[src/rtl/serial_subtractor_ctrl.sv]
// Bit-serial subtraction controller.
// Drives one external full_subtractor cell for WIDTH cycles, LSB first, recirculating the
// cell's borrow and assembling the difference word. Results are held until the next completion.
module serial_subtractor_ctrl #(
  parameter int unsigned WIDTH = 8
) (
  input  logic             i_clk,
  input  logic             i_rst,
  input  logic             i_start,
  input  logic [WIDTH-1:0] i_a_in,
  input  logic [WIDTH-1:0] i_b_in,
  input  logic             i_bin_in,
  output logic             o_busy,
  output logic             o_done,
  output logic [WIDTH-1:0] o_diff_out,
  output logic             o_borrow_out,
  output logic             o_cell_a,
  output logic             o_cell_b,
  output logic             o_cell_bin,
  input  logic             i_cell_diff,
  input  logic             i_cell_borrow
);

  localparam int unsigned CntW = $clog2(WIDTH + 1);
  localparam logic [CntW-1:0] LastCnt = CntW'(WIDTH - 1);

  typedef enum logic [1:0] {
    StIdle,
    StShift,
    StDone
  } state_e;

  state_e          r_state;
  state_e          w_state_next;
  logic [WIDTH-1:0] r_a_sh;
  logic [WIDTH-1:0] r_b_sh;
  logic [WIDTH-1:0] r_d_sh;
  logic            r_brw;
  logic [CntW-1:0] r_cnt;
  logic [WIDTH-1:0] w_d_next;
  logic            w_last;

  // New diff bit enters at the MSB so that after WIDTH shifts bit 0 sits at the LSB.
  if (WIDTH == 1) begin : g_d_one
    assign w_d_next = i_cell_diff;
  end else begin : g_d_many
    assign w_d_next = {i_cell_diff, r_d_sh[WIDTH-1:1]};
  end

  assign w_last = (r_cnt == LastCnt);

  // State register with synchronous reset.
  always_ff @(posedge i_clk) begin
    if (i_rst) begin
      r_state <= StIdle;
    end else begin
      r_state <= w_state_next;
    end
  end

  // Next-state logic; start is only honoured in idle.
  always_comb begin
    w_state_next = r_state;
    case (r_state)
      StIdle:  if (i_start) w_state_next = StShift;
      StShift: if (w_last) w_state_next = StDone;
      StDone:  w_state_next = StIdle;
      default: w_state_next = StIdle;
    endcase
  end

  // Operand shifters, borrow recirculation, counter and held result registers.
  always_ff @(posedge i_clk) begin
    if (i_rst) begin
      r_a_sh       <= '0;
      r_b_sh       <= '0;
      r_d_sh       <= '0;
      r_brw        <= 1'b0;
      r_cnt        <= '0;
      o_diff_out   <= '0;
      o_borrow_out <= 1'b0;
    end else begin
      case (r_state)
        StIdle: begin
          if (i_start) begin
            r_a_sh <= i_a_in;
            r_b_sh <= i_b_in;
            r_brw  <= i_bin_in;
            r_cnt  <= '0;
          end
        end
        StShift: begin
          r_d_sh <= w_d_next;
          r_brw  <= i_cell_borrow;
          r_a_sh <= r_a_sh >> 1;
          r_b_sh <= r_b_sh >> 1;
          r_cnt  <= r_cnt + 1'b1;
          if (w_last) begin
            o_diff_out   <= w_d_next;
            o_borrow_out <= i_cell_borrow;
          end
        end
        default: ;
      endcase
    end
  end

  // Cell drive and status are decoded purely from registers.
  assign o_cell_a   = r_a_sh[0];
  assign o_cell_b   = r_b_sh[0];
  assign o_cell_bin = r_brw;
  assign o_busy     = (r_state == StShift);
  assign o_done     = (r_state == StDone);

endmodule

[config.mk]
export PLATFORM = ihp-sg13g2
export DESIGN_NAME = serial_subtractor_ctrl
export DESIGN_NICKNAME = d
export VERILOG_FILES = /design/src/rtl/serial_subtractor_ctrl.sv
export SDC_FILE = /design/constraint.sdc
export NUM_CORES = 1
export LEC_CHECK = 0
export BUFFER_PORTS_ARGS = -buffer_cell sg13g2_buf_1
export CORE_MARGIN = 25
export CORE_UTILIZATION = 40
export DETAILED_ROUTE_END_ITERATION = 16
export GPL_TIMING_DRIVEN = 1
export MAX_ROUTING_LAYER = Metal4
export PLACE_DENSITY = 0.73
export REMOVE_ABC_BUFFERS = 1
export SLEW_MARGIN = 0
export SYNTH_ARGS = -nofsm -noshare
export SYNTH_HDL_FRONTEND = slang
export SYNTH_SLANG_ARGS = --single-unit
[constraint.sdc]
create_clock -name i_clk -period 2.6 [get_ports i_clk]
set_input_delay 0.26 -clock i_clk [delete_from_list [all_inputs] [get_ports i_clk]]
set_output_delay 0.26 -clock i_clk [all_outputs]
set_load 0.01 [all_outputs]
-- Word level (Yosys, flattened, before mapping)
Cells that the tools add are included.
- bits in registers: 40
- bits of input ports: 22
- output and inout port bits: 14
- word-level logic and storage cells: 30
- add/sub/neg operators: 1
- equality and inequality tests: 5
- mux-type cells: 11
- reduce and logical (&&, ||, !) cells: 5
- operator list (cell ; number):
    8-bit one-hot mux with 2 select lines ; 2
    8-bit 2-to-1 mux ; 2
    4-bit one-hot mux with 2 select lines ; 1
    2-bit AND reduction ; 3
    4-bit by 1-bit adder with 4-bit output (second input constant) ; 1
    4-bit by 3-bit equality test with 1-bit output (second input constant) ; 1
    2-bit 2-to-1 mux ; 2
    4-bit 2-to-1 mux ; 1
    2-bit one-hot mux with 2 select lines ; 1
    2-bit by 1-bit equality test with 1-bit output (second input constant) ; 1
    2-bit equality test (second input constant) ; 1
    2-bit logical NOT ; 1
    2-bit by 1-bit != test with 1-bit output (second input constant) ; 1
    2-bit != test (second input constant) ; 1
    1-bit one-hot mux with 2 select lines ; 1
    2-bit nonzero test ; 1
    1-bit 2-to-1 mux ; 1

-- Longest topological paths before layout
Gate-level depths: netlist of run 1.
- depth after elaboration: 3
- depth in mapped cells: 6
- gate-level depth less buffers: 4

-- Worst setup path after synthesis of run 1
OpenSTA, ideal clock, no wires.
- kind: input -> register
- from: input port i_start
- to: register r_b_sh[5]
- library setup time: 0.138 ns
- arrival time: 0.732 ns
- data required time: 2.462 ns
- path slack: 1.730 ns
- stages: 5
- buffers on the path: 2
- cells stage by stage: or2_2 buf_8 buf_4 and3_1 a221oi_1
- word-level cells in the longest chain between the ends: 2
- RTL lines (item ; line ; text):
    from (decl) ; 9 ; input logic i_start,
    2-bit != test (no line) ; -- ;
    2-bit AND reduction (no line) ; -- ;
    to (signal assigned) ; 87 ; r_b_sh <= i_b_in;
    to (signal assigned) ; 96 ; r_b_sh <= r_b_sh >> 1;
    to (decl) ; 36 ; logic [WIDTH-1:0] r_b_sh;
Every way passes these cells.
A chain may end at the register's enable or synchronous reset.

-- Worst setup path after layout of run 1
- from: register r_state[0]
- to: output port o_busy
- word-level cells in the longest chain between the ends: 1
- RTL lines (item ; line ; text):
    from (decl) ; 33 ; state_e r_state;
    from (signal assigned) ; 55 ; r_state <= StIdle;
    from (signal assigned) ; 57 ; r_state <= w_state_next;
    2-bit by 1-bit equality test with 1-bit output ; 112 ; assign o_busy = (r_state == StShift);
    to (decl) ; 13 ; output logic o_busy,
Every way passes these cells.

==> flow_metrics.py, run 1 <==
metrics = {
    "clocking": {
        "cts_root_buf": "buf_4",
        "tritoncts": "done",
        "clk_pin_slew_worst_paths_ns": 0.04,
        "cts_max_level": 3,
        "clk_latency_ns": 0.23,
        "cts_resized": 0,
        "clockBufferDepth": 2,
        "cts_buffers": 9,
        "cts.sinks": 39,
        "ctsHoldBuffers": 0,
        "postCtsSetupBuffers": 0,
    },
    "worst_setup_path": {
        "crit_path_end_kind": "output port",
        "reg2reg_depth": 5,
        "critPathKind": "flop to output port",
        "critPathArrivalTime_ns": 1.20,
        "cp.required_ns": 2.34,
        "start_kind": "flop",
        "r2r-start": "r_state[1]",
        "r2r_slack_ns": 1.29,
        "path_max_fanout": 8,
        "r2r-end": "o_diff_out[4]",
    },
    "power": {
        "p_per_area_nw_per_um2": 269.6,
        "internal_power_mw": 1.000,
        "swShare": 0.1614,
        "pwr-share-comb": 0.070,
        "p_seq_frac": 0.710,
        "p_switching_mw": 0.1925,
        "pwr-share-clk": 0.220,
        "leakage_nw": 302.8,
        "ir_drop_uv": 4221,
    },
    "placed_design": {
        "dp_hpwl_mm": 5.000,
        "pre_cts_ws_ns": 1.298,
        "portBuffers": 35,
        "gp_congestion": 0.6136,
    },
    "grt": {
        "overflow": 0,
        "grt_pass1_vias": 1734,
        "antenna_found_initial": 0,
        "grt_usage": 0.06031,
        "grt_max_degree": 9,
        "grt_pass1_wl_mm": 10.53,
    },
    "timing": {
        "finalCriticalPeriod_ns": 1.459,
        "maxSlewViolCount": 0,
        "hold_viol": 0,
        "rsz0062_at_grt": "false",
        "fmax_mhz": 685.3,
        "slew_headroom": 0.8947,
        "worst_slew_pin_slew_ns": 0.2641,
        "setup-violations-final": 0,
        "fin_crit_sh": 0.5613,
        "final.setup_skew_ns": 0.003689,
        "setup_tns_ns": 0,
        "drv_fanout": 0,
        "fin_ws_ns": 1.141,
    },
    "floorplanning": {
        "rows": 25,
        "dieArea_sq_um": 21680,
        "ios": 36,
        "core_area_sq_um": 9117,
        "taps": 0,
        "dieWidth_um": 147.3,
        "start_util": 0.4149,
        "die_h_um": 147.3,
    },
    "drt": {
        "antenna_left": 0,
        "wl_per_cell_um": 20.96,
        "via_per_inst": 5.298,
        "drc": 0,
        "drt-total-wl_mm": 6.540,
        "num_vias": 1653,
        "drt_iter0_markers": 59,
        "drtPass1Iterations": 4,
    },
    "logic_synthesis": {
        "ys_warn_count": 1,
        "synth_top_area_frac": 0.5050,
        "ys_seq_area_frac": 0.5050,
        "ys_top_cells_by_area": "dfrbpq_1 51%, nand3b_1 6.0%, nand2_1 5.9%",
        "ys_types": 25,
        "synth_top_area_cell": "dfrbpq_1",
        "syn_inst": 223,
        "synth-seq-cells": 39,
        "synthesis.area_sq_um": 3783,
        "syn-mean-instance-area_sq_um": 16.96,
        "synth_ff_type": "dfrbpq_1",
    },
    "run_status": {
        "status": "finished clean",
    },
    "layout": {
        "n_fill_cell": 566,
        "final_common_cell": "buf_1",
        "drive_gt1_frac": 0.03846,
        "fin_nets": 335,
        "num_antenna_cells": 0,
        "area_delta_synth_final_pct": 16.98,
        "final_cell_mix": "59 x buf_1, 39 x dfrbpq_1, 39 x tiehi",
    },
    "worst_hold_path": {
        "min_from": "i_a_in[0]",
        "holdPathStages": 3,
        "holdCritPathClass": "input port to flop",
        "holdPathEnd": "r_a_sh[0]",
    },
    "run": {
        "maxCapViolations": 0,
    },
}
cells in the mapped netlist, types with 2 or more instances:
master / instances
nor2b_1: 23
nor3_1: 2
nand3b_1: 18
nand3_1: 3
inv_1: 17
nand2_1: 31
nand2b_1: 2
buf_4: 4
buf_8: 2
a221oi_1: 15
a21oi_1: 11
buf_1: 9
buf_2: 3
and3_1: 15
mux2_1: 10
nor2_1: 5
o21ai_1: 7
dfrbpq_1: 39
metal layers:
| metal | track usage | wire [um] | vias up |
|---|---|---|---|
| Metal1 | - | - | 930 |
| Metal2 | 0.1137 | 3594 | 702 |
| Metal3 | 0.06558 | 2846 | 21 |
| Metal4 | 0 | 98 | 0 |
| Metal5 | - | 0 | - |
per-stage QoR:
stage                       util  instance area, sq um  instances  total power [mW]  hold slack, ns
after CTS                 0.4854                  4425        312             1.205          0.1914
after floorplan                -                  3861        243            0.9046          0.2690
after global placement    0.4704                  4289        302            0.9390          0.2897
after global routing      0.4854                  4425        312             1.245          0.1918
final                     0.4854                  4425        312             1.193          0.2053
after detailed placement  0.4704                  4289        302            0.9403          0.2941
cell type report:
class / instances / area (sq um) / share of cell area
Clock buffer: 9 / 130.6 / 0.02952
Clock inverter: 1 / 5.443 / 0.001230
Inverter: 18 / 99.79 / 0.02255
Multi-Input combinational cell: 147 / 1568 / 0.3542
Sequential cell: 39 / 1911 / 0.4317
Tie cell: 39 / 283.0 / 0.06396
Timing Repair Buffer: 59 / 428.2 / 0.09676
worst max path at each step:
stage	from	endpoint	slack, ns	cells past startpoint
finish	r_state[0]	o_busy	1.14	5
global route	r_state[0]	o_busy	1.00	5
CTS	r_state[0]	o_busy	1.13	5
detailed placement	r_state[1]	o_diff_out[4]	1.30	5
global placement	r_state[1]	o_diff_out[1]	1.31	5
floorplan	r_state[0]	r_cnt[0]	1.34	4
kinds of logic after synthesis:
kind of cell	share of synthesized area
other	0.001918
DFF	0.5050
AOI/OAI and AO/OA	0.1036
buffers and inverters	0.07866
and+or+nand+nor	0.2628
muxes	0.04796
sequential cells by signal, summed over array words and instances, names as in the netlist:
signal        count
r_a_sh            8
r_state           2
r_d_sh            7
r_cnt             4
o_cell_bin        1
r_b_sh            8
o_diff_out        8
o_borrow_out      1
worst max-delay path, cell delays in order (launching register included):
cell	delay (ns)
dfrbpq_1	0.24
buf_1	0.15
nand2b_1	0.23
buf_1	0.17
inv_2	0.06
buf_1	0.11
power by group through the flow:
stage	sequential (mW)	clock [mW]	combinational (mW)
detailed placement	0.857	0	0.0830
global placement	0.857	0	0.0820
floorplan	0.857	0	0.0471
global route	0.848	0.301	0.0957
finish	0.847	0.263	0.0834
CTS	0.847	0.274	0.0833
No activity file was read; power rests on OpenSTA's default activity.
==> run 2, diff against run 1 <==
==> constraint.sdc (replaced) <==
create_clock -name i_clk -period 1.4 [get_ports i_clk]
set_input_delay 0.14 -clock i_clk [delete_from_list [all_inputs] [get_ports i_clk]]
set_output_delay 0.14 -clock i_clk [all_outputs]
set_load 0.01 [all_outputs]
==> flow_metrics.py, run 2 (synthesis results as in run 1) <==
metrics = {
    "grt": {
        "antenna_found_initial": 0,
        "grt_usage": 0.05819,
        "grt_pass1_vias": 1704,
        "overflow": 0,
        "grt_pass1_wl_mm": 10.25,
        "grt_max_degree": 9,
    },
    "clocking": {
        "ctsHoldBuffers": 0,
        "clk_latency_ns": 0.23,
        "cts.sinks": 39,
        "clockBufferDepth": 2,
        "cts_resized": 0,
        "cts_root_buf": "buf_4",
        "cts_buffers": 9,
        "cts_max_level": 3,
        "postCtsSetupBuffers": 0,
        "tritoncts": "done",
        "clk_pin_slew_worst_paths_ns": 0.04,
    },
    "timing": {
        "setup-violations-final": 0,
        "rsz0062_at_grt": "false",
        "fmax_mhz": 854.7,
        "maxSlewViolCount": 0,
        "final.setup_skew_ns": 0.005195,
        "hold_viol": 0,
        "worst_slew_pin_slew_ns": 0.2689,
        "setup_tns_ns": 0,
        "finalCriticalPeriod_ns": 1.170,
        "drv_fanout": 0,
        "slew_headroom": 0.8927,
        "fin_crit_sh": 0.8357,
    },
    "floorplanning": {
        "rows": 25,
        "ios": 36,
        "die_h_um": 147.3,
        "dieWidth_um": 147.3,
        "start_util": 0.4149,
        "core_area_sq_um": 9117,
        "dieArea_sq_um": 21680,
        "taps": 0,
    },
    "worst_setup_path": {
        "slowest_stage": "dfrbpq_1",
        "r2r-start": "r_state[0]",
        "crit_family": "buffers and inverters",
        "cp_slowest_stage_delay_ns": 0.27,
        "path_max_fanout": 8,
        "crit_path_end_kind": "output port",
        "critPathArrivalTime_ns": 1.03,
        "cp.required_ns": 1.26,
        "path_buf_inv": 4,
        "critPathKind": "flop to output port",
        "r2r_slack_ns": 0.33,
        "critical_path.most_common_cell": "buf_1",
        "reg2reg_depth": 5,
        "cp_cell_sequence": "buf_1 -> inv_1 -> buf_1 -> nor2_1 -> buf_1",
        "start_kind": "flop",
        "r2r-end": "r_a_sh[1]",
    },
    "power": {
        "p_per_area_nw_per_um2": 498.1,
        "leakage_nw": 305.5,
        "ir_drop_uv": 3092,
    },
    "layout": {
        "fin_util": 0.4866,
        "design_area_sq_um": 4436,
        "multi_input_area_sq_um": 1568,
        "reg.largest.list": "o_diff_out (8), r_a_sh (8), r_b_sh (8)",
        "area_delta_synth_final_pct": 17.27,
        "n_fill_cell": 560,
        "seq_area_sq_um": 1911,
        "num_antenna_cells": 0,
        "final_cell_mix": "58 x buf_1, 39 x dfrbpq_1, 39 x tiehi",
        "fin_nets": 336,
        "final_common_cell": "buf_1",
        "drive_gt1_frac": 0.04473,
        "layout.cells.non_filler": 313,
    },
    "worst_hold_path": {
        "holdPathStages": 3,
        "holdCritPathClass": "input port to flop",
        "min_from": "i_a_in[2]",
        "holdPathEnd": "r_a_sh[2]",
    },
    "placed_design": {
        "dp_hpwl_mm": 4.883,
        "gp_congestion": 0.6153,
        "placed_area_sq_um": 4300,
        "portBuffers": 35,
        "place_inst": 303,
    },
    "drt": {
        "drt_iter0_markers": 129,
        "wl_per_cell_um": 19.96,
        "drt-total-wl_mm": 6.248,
        "via_per_inst": 5.115,
        "num_vias": 1601,
        "antenna_left": 0,
        "drc": 0,
        "drtPass1Iterations": 4,
    },
    "run_status": {
        "status": "finished clean",
    },
    "run": {
        "maxCapViolations": 0,
    },
}
run 2: changes by cell type in the layout (fill, tap and decap cells not counted), sizes merged:
cell / delta
buf: +1
run 2: area by class of cell:
type | instances | area share
Sequential cell | 39 | 0.4307
Multi-Input combinational cell | 147 | 0.3534
Timing Repair Buffer | 60 | 0.09898
Tie cell | 39 | 0.06380
Clock buffer | 9 | 0.02945
Inverter | 18 | 0.02249
Clock inverter | 1 | 0.001227
run 2: where the power goes:
group / switching (mW) / internal (mW) / total, mW
Sequential: 0.0173 / 1.56 / 1.57
Clock: 0.243 / 0.237 / 0.481
Combinational: 0.0900 / 0.0642 / 0.154
run 2: how the worst max path moves through the flow:
stage / from / to / slack (ns) / cells after the start
4_1_cts: r_state[1] / o_done / 0.20 / 5
6_report: r_state[1] / o_done / 0.23 / 5
3_5_place_dp: r_state[0] / r_b_sh[2] / 0.34 / 5
5_1_grt: r_state[1] / o_done / 0.12 / 5
3_3_place_gp: r_state[1] / o_diff_out[3] / 0.39 / 4
2_1_floorplan: r_state[0] / r_cnt[0] / 0.14 / 4
run 2: routing by layer:
layer | vias to the layer above | part of all wire | track usage | routed length (um)
Metal3 | 10 | 0.43 | 0.06429 | 2696
Metal1 | 930 | - | - | -
Metal2 | 661 | 0.56 | 0.1084 | 3490
Metal5 | - | 0 | - | 0
Metal4 | 0 | 0.0099 | 0 | 62
run 2: worst reg2reg max path: cells and delay by family, from the launching register on:
| family | cells | stage delay (ns) |
|---|---|---|
| flops | 1 | 0.25 |
| buf+inv | 2 | 0.33 |
| simple gates | 2 | 0.22 |
| compound gates | 1 | 0.12 |
run 2: through the flow:
step / setup slack [ns] / hold WS, ns / power, mW
3_3_place_gp: 0.3881 / 0.2848 / 1.744
2_1_floorplan: 0.1365 / 0.1927 / 1.680
3_5_place_dp: 0.3376 / 0.2872 / 1.747
4_1_cts: 0.1965 / 0.07800 / 2.231
5_1_grt: 0.1217 / 0.06670 / 2.299
6_report: 0.2300 / 0.08537 / 2.209
==> run 3, diff against run 2 <==
--- a/config.mk
+++ b/config.mk
@@ -11,7 +11,7 @@
 export DETAILED_ROUTE_END_ITERATION = 16
 export GPL_TIMING_DRIVEN = 1
 export MAX_ROUTING_LAYER = Metal4
-export PLACE_DENSITY = 0.73
+export PLACE_DENSITY = 0.75
 export REMOVE_ABC_BUFFERS = 1
 export SLEW_MARGIN = 0
 export SYNTH_ARGS = -nofsm -noshare
==> constraint.sdc (replaced) <==
create_clock -name i_clk -period 1.05 [get_ports i_clk]
set_input_delay 0.105 -clock i_clk [delete_from_list [all_inputs] [get_ports i_clk]]
set_output_delay 0.105 -clock i_clk [all_outputs]
set_load 0.01 [all_outputs]
==> flow_metrics.py, run 3 (synthesis results as in run 1) <==
metrics = {
    "run_status": {
        "status": "finished clean",
    },
    "layout": {
        "n_fill_cell": 553,
        "final_common_cell": "buf_1",
        "fin_util": 0.4961,
        "layout.cells.non_filler": 321,
        "fin_nets": 344,
        "drive_gt1_frac": 0.06854,
        "num_antenna_cells": 0,
        "seq_area_sq_um": 1914,
        "reg.largest.list": "o_diff_out (8), r_a_sh (8), r_b_sh (8)",
        "area_delta_synth_final_pct": 19.57,
        "final_cell_mix": "62 x buf_1, 39 x tiehi, 37 x dfrbpq_1",
        "multi_input_area_sq_um": 1573,
    },
    "floorplanning": {
        "dieWidth_um": 147.3,
        "dieArea_sq_um": 21680,
        "rows": 25,
        "die_h_um": 147.3,
        "start_util": 0.4149,
        "core_area_sq_um": 9117,
        "taps": 0,
        "ios": 36,
    },
    "clocking": {
        "cts_max_level": 3,
        "clk_latency_ns": 0.23,
        "tritoncts": "done",
        "cts.sinks": 39,
        "clk_pin_slew_worst_paths_ns": 0.04,
        "cts_root_buf": "buf_4",
        "clockBufferDepth": 2,
        "ctsHoldBuffers": 0,
        "cts_buffers": 9,
    },
    "timing": {
        "drv_fanout": 0,
        "fin_ws_ns": 0.08070,
        "worst_slew_pin_slew_ns": 0.2526,
        "whs_ns": 0.04395,
        "setup-violations-final": 0,
        "fin_crit_sh": 0.9231,
        "slew_headroom": 0.8993,
        "finalCriticalPeriod_ns": 0.9693,
        "fmax_mhz": 1032,
        "maxSlewViolCount": 0,
        "hold_viol": 0,
        "final.setup_skew_ns": 0.004304,
        "rsz0062_at_grt": "false",
    },
    "drt": {
        "num_vias": 1681,
        "antenna_left": 0,
        "drt_iter0_markers": 126,
        "wl_per_cell_um": 20.64,
        "drc": 0,
        "via_per_inst": 5.237,
        "drtPass1Iterations": 4,
        "drt-total-wl_mm": 6.625,
    },
    "grt": {
        "grt_pass1_vias": 1811,
        "grt_max_degree": 9,
        "antenna_found_initial": 0,
        "overflow": 0,
        "grt_pass1_wl_mm": 10.96,
        "grt_usage": 0.06301,
    },
    "worst_setup_path": {
        "cp.required_ns": 0.94,
        "critPathArrivalTime_ns": 0.86,
        "crit_path_end_kind": "output port",
        "critPathKind": "flop to output port",
        "path_max_fanout": 8,
        "start_kind": "flop",
    },
    "run": {
        "maxCapViolations": 0,
    },
    "power": {
        "finalPower_mw": 2.967,
        "p_per_area_nw_per_um2": 655.9,
        "leakage_nw": 301.3,
        "ir_drop_uv": 4155,
    },
    "placed_design": {
        "portBuffers": 35,
        "gp_congestion": 0.6061,
        "place_inst": 310,
        "dp_hpwl_mm": 5.234,
        "pre_cts_ws_ns": 0.03617,
    },
    "worst_hold_path": {
        "holdCritPathClass": "input port to flop",
    },
}
run 3: cell types whose count changed in the layout (fill, tap and decap cells not counted):
cell | previous run | this run
inv_2 | 1 | 2
nand2b_1 | 2 | 1
dfrbpq_1 | 39 | 37
dfrbpq_2 | 0 | 2
buf_1 | 58 | 62
buf_4 | 9 | 11
inv_1 | 18 | 17
buf_2 | 2 | 4
nand2b_2 | 0 | 1
run 3: area by class of cell:
class | count | share of cell area
clock inverter | 1 | 0.001203
tie | 39 | 0.06258
timing repair buffer | 68 | 0.1139
inverter | 18 | 0.02246
sequential | 39 | 0.4232
multi-input combinational | 147 | 0.3478
clock buffer | 9 | 0.02888
run 3: routing by layer:
layer   wire [um]  global-route usage  vias up
Metal5          0                   -        -
Metal4         80                   0        0
Metal3       2846             0.06769       20
Metal2       3698              0.1199      713
Metal1          -                   -      948
run 3: stage by stage:
step	instance area [sq um]	TNS, ns
after floorplan	3861	-4.446
after global placement	4364	0
after detailed placement	4364	0
after CTS	4509	0
after global routing	4523	0
final	4523	0
run 3: power breakdown:
part,internal [mW],switching (mW)
Combinational,0.0941,0.129
Sequential,2.08,0.0207
Clock,0.317,0.329
Total,2.49,0.479
run 3: worst max-delay path: stages (launching register included):
cell      delay (ns)
dfrbpq_2        0.22
nand2b_2        0.14
inv_2           0.04
buf_2           0.13
buf_1           0.12
run 3: what timing repair did:
action                                  in CTS  in global routing
resized for setup                            1                  6
gates cloned                                 0                  0
endpoints found under the setup margin       2                 25
pin swaps                                    0                  0
hold endpoints to repair                     0                  0
setup buffers                                1                  0
run 3: final timing paths:
check / start / to / slack, ns / cells past startpoint
worst max-delay path: r_state[1] / o_busy / 0.08 / 4
worst min-delay path: i_b_in[0] / r_b_sh[0] / 0.04 / 3
worst max register to register: r_state[1] / o_diff_out[2] / 0.09 / 4
worst min register to register: r_d_sh[1] / r_d_sh[1] / 0.30 / 2
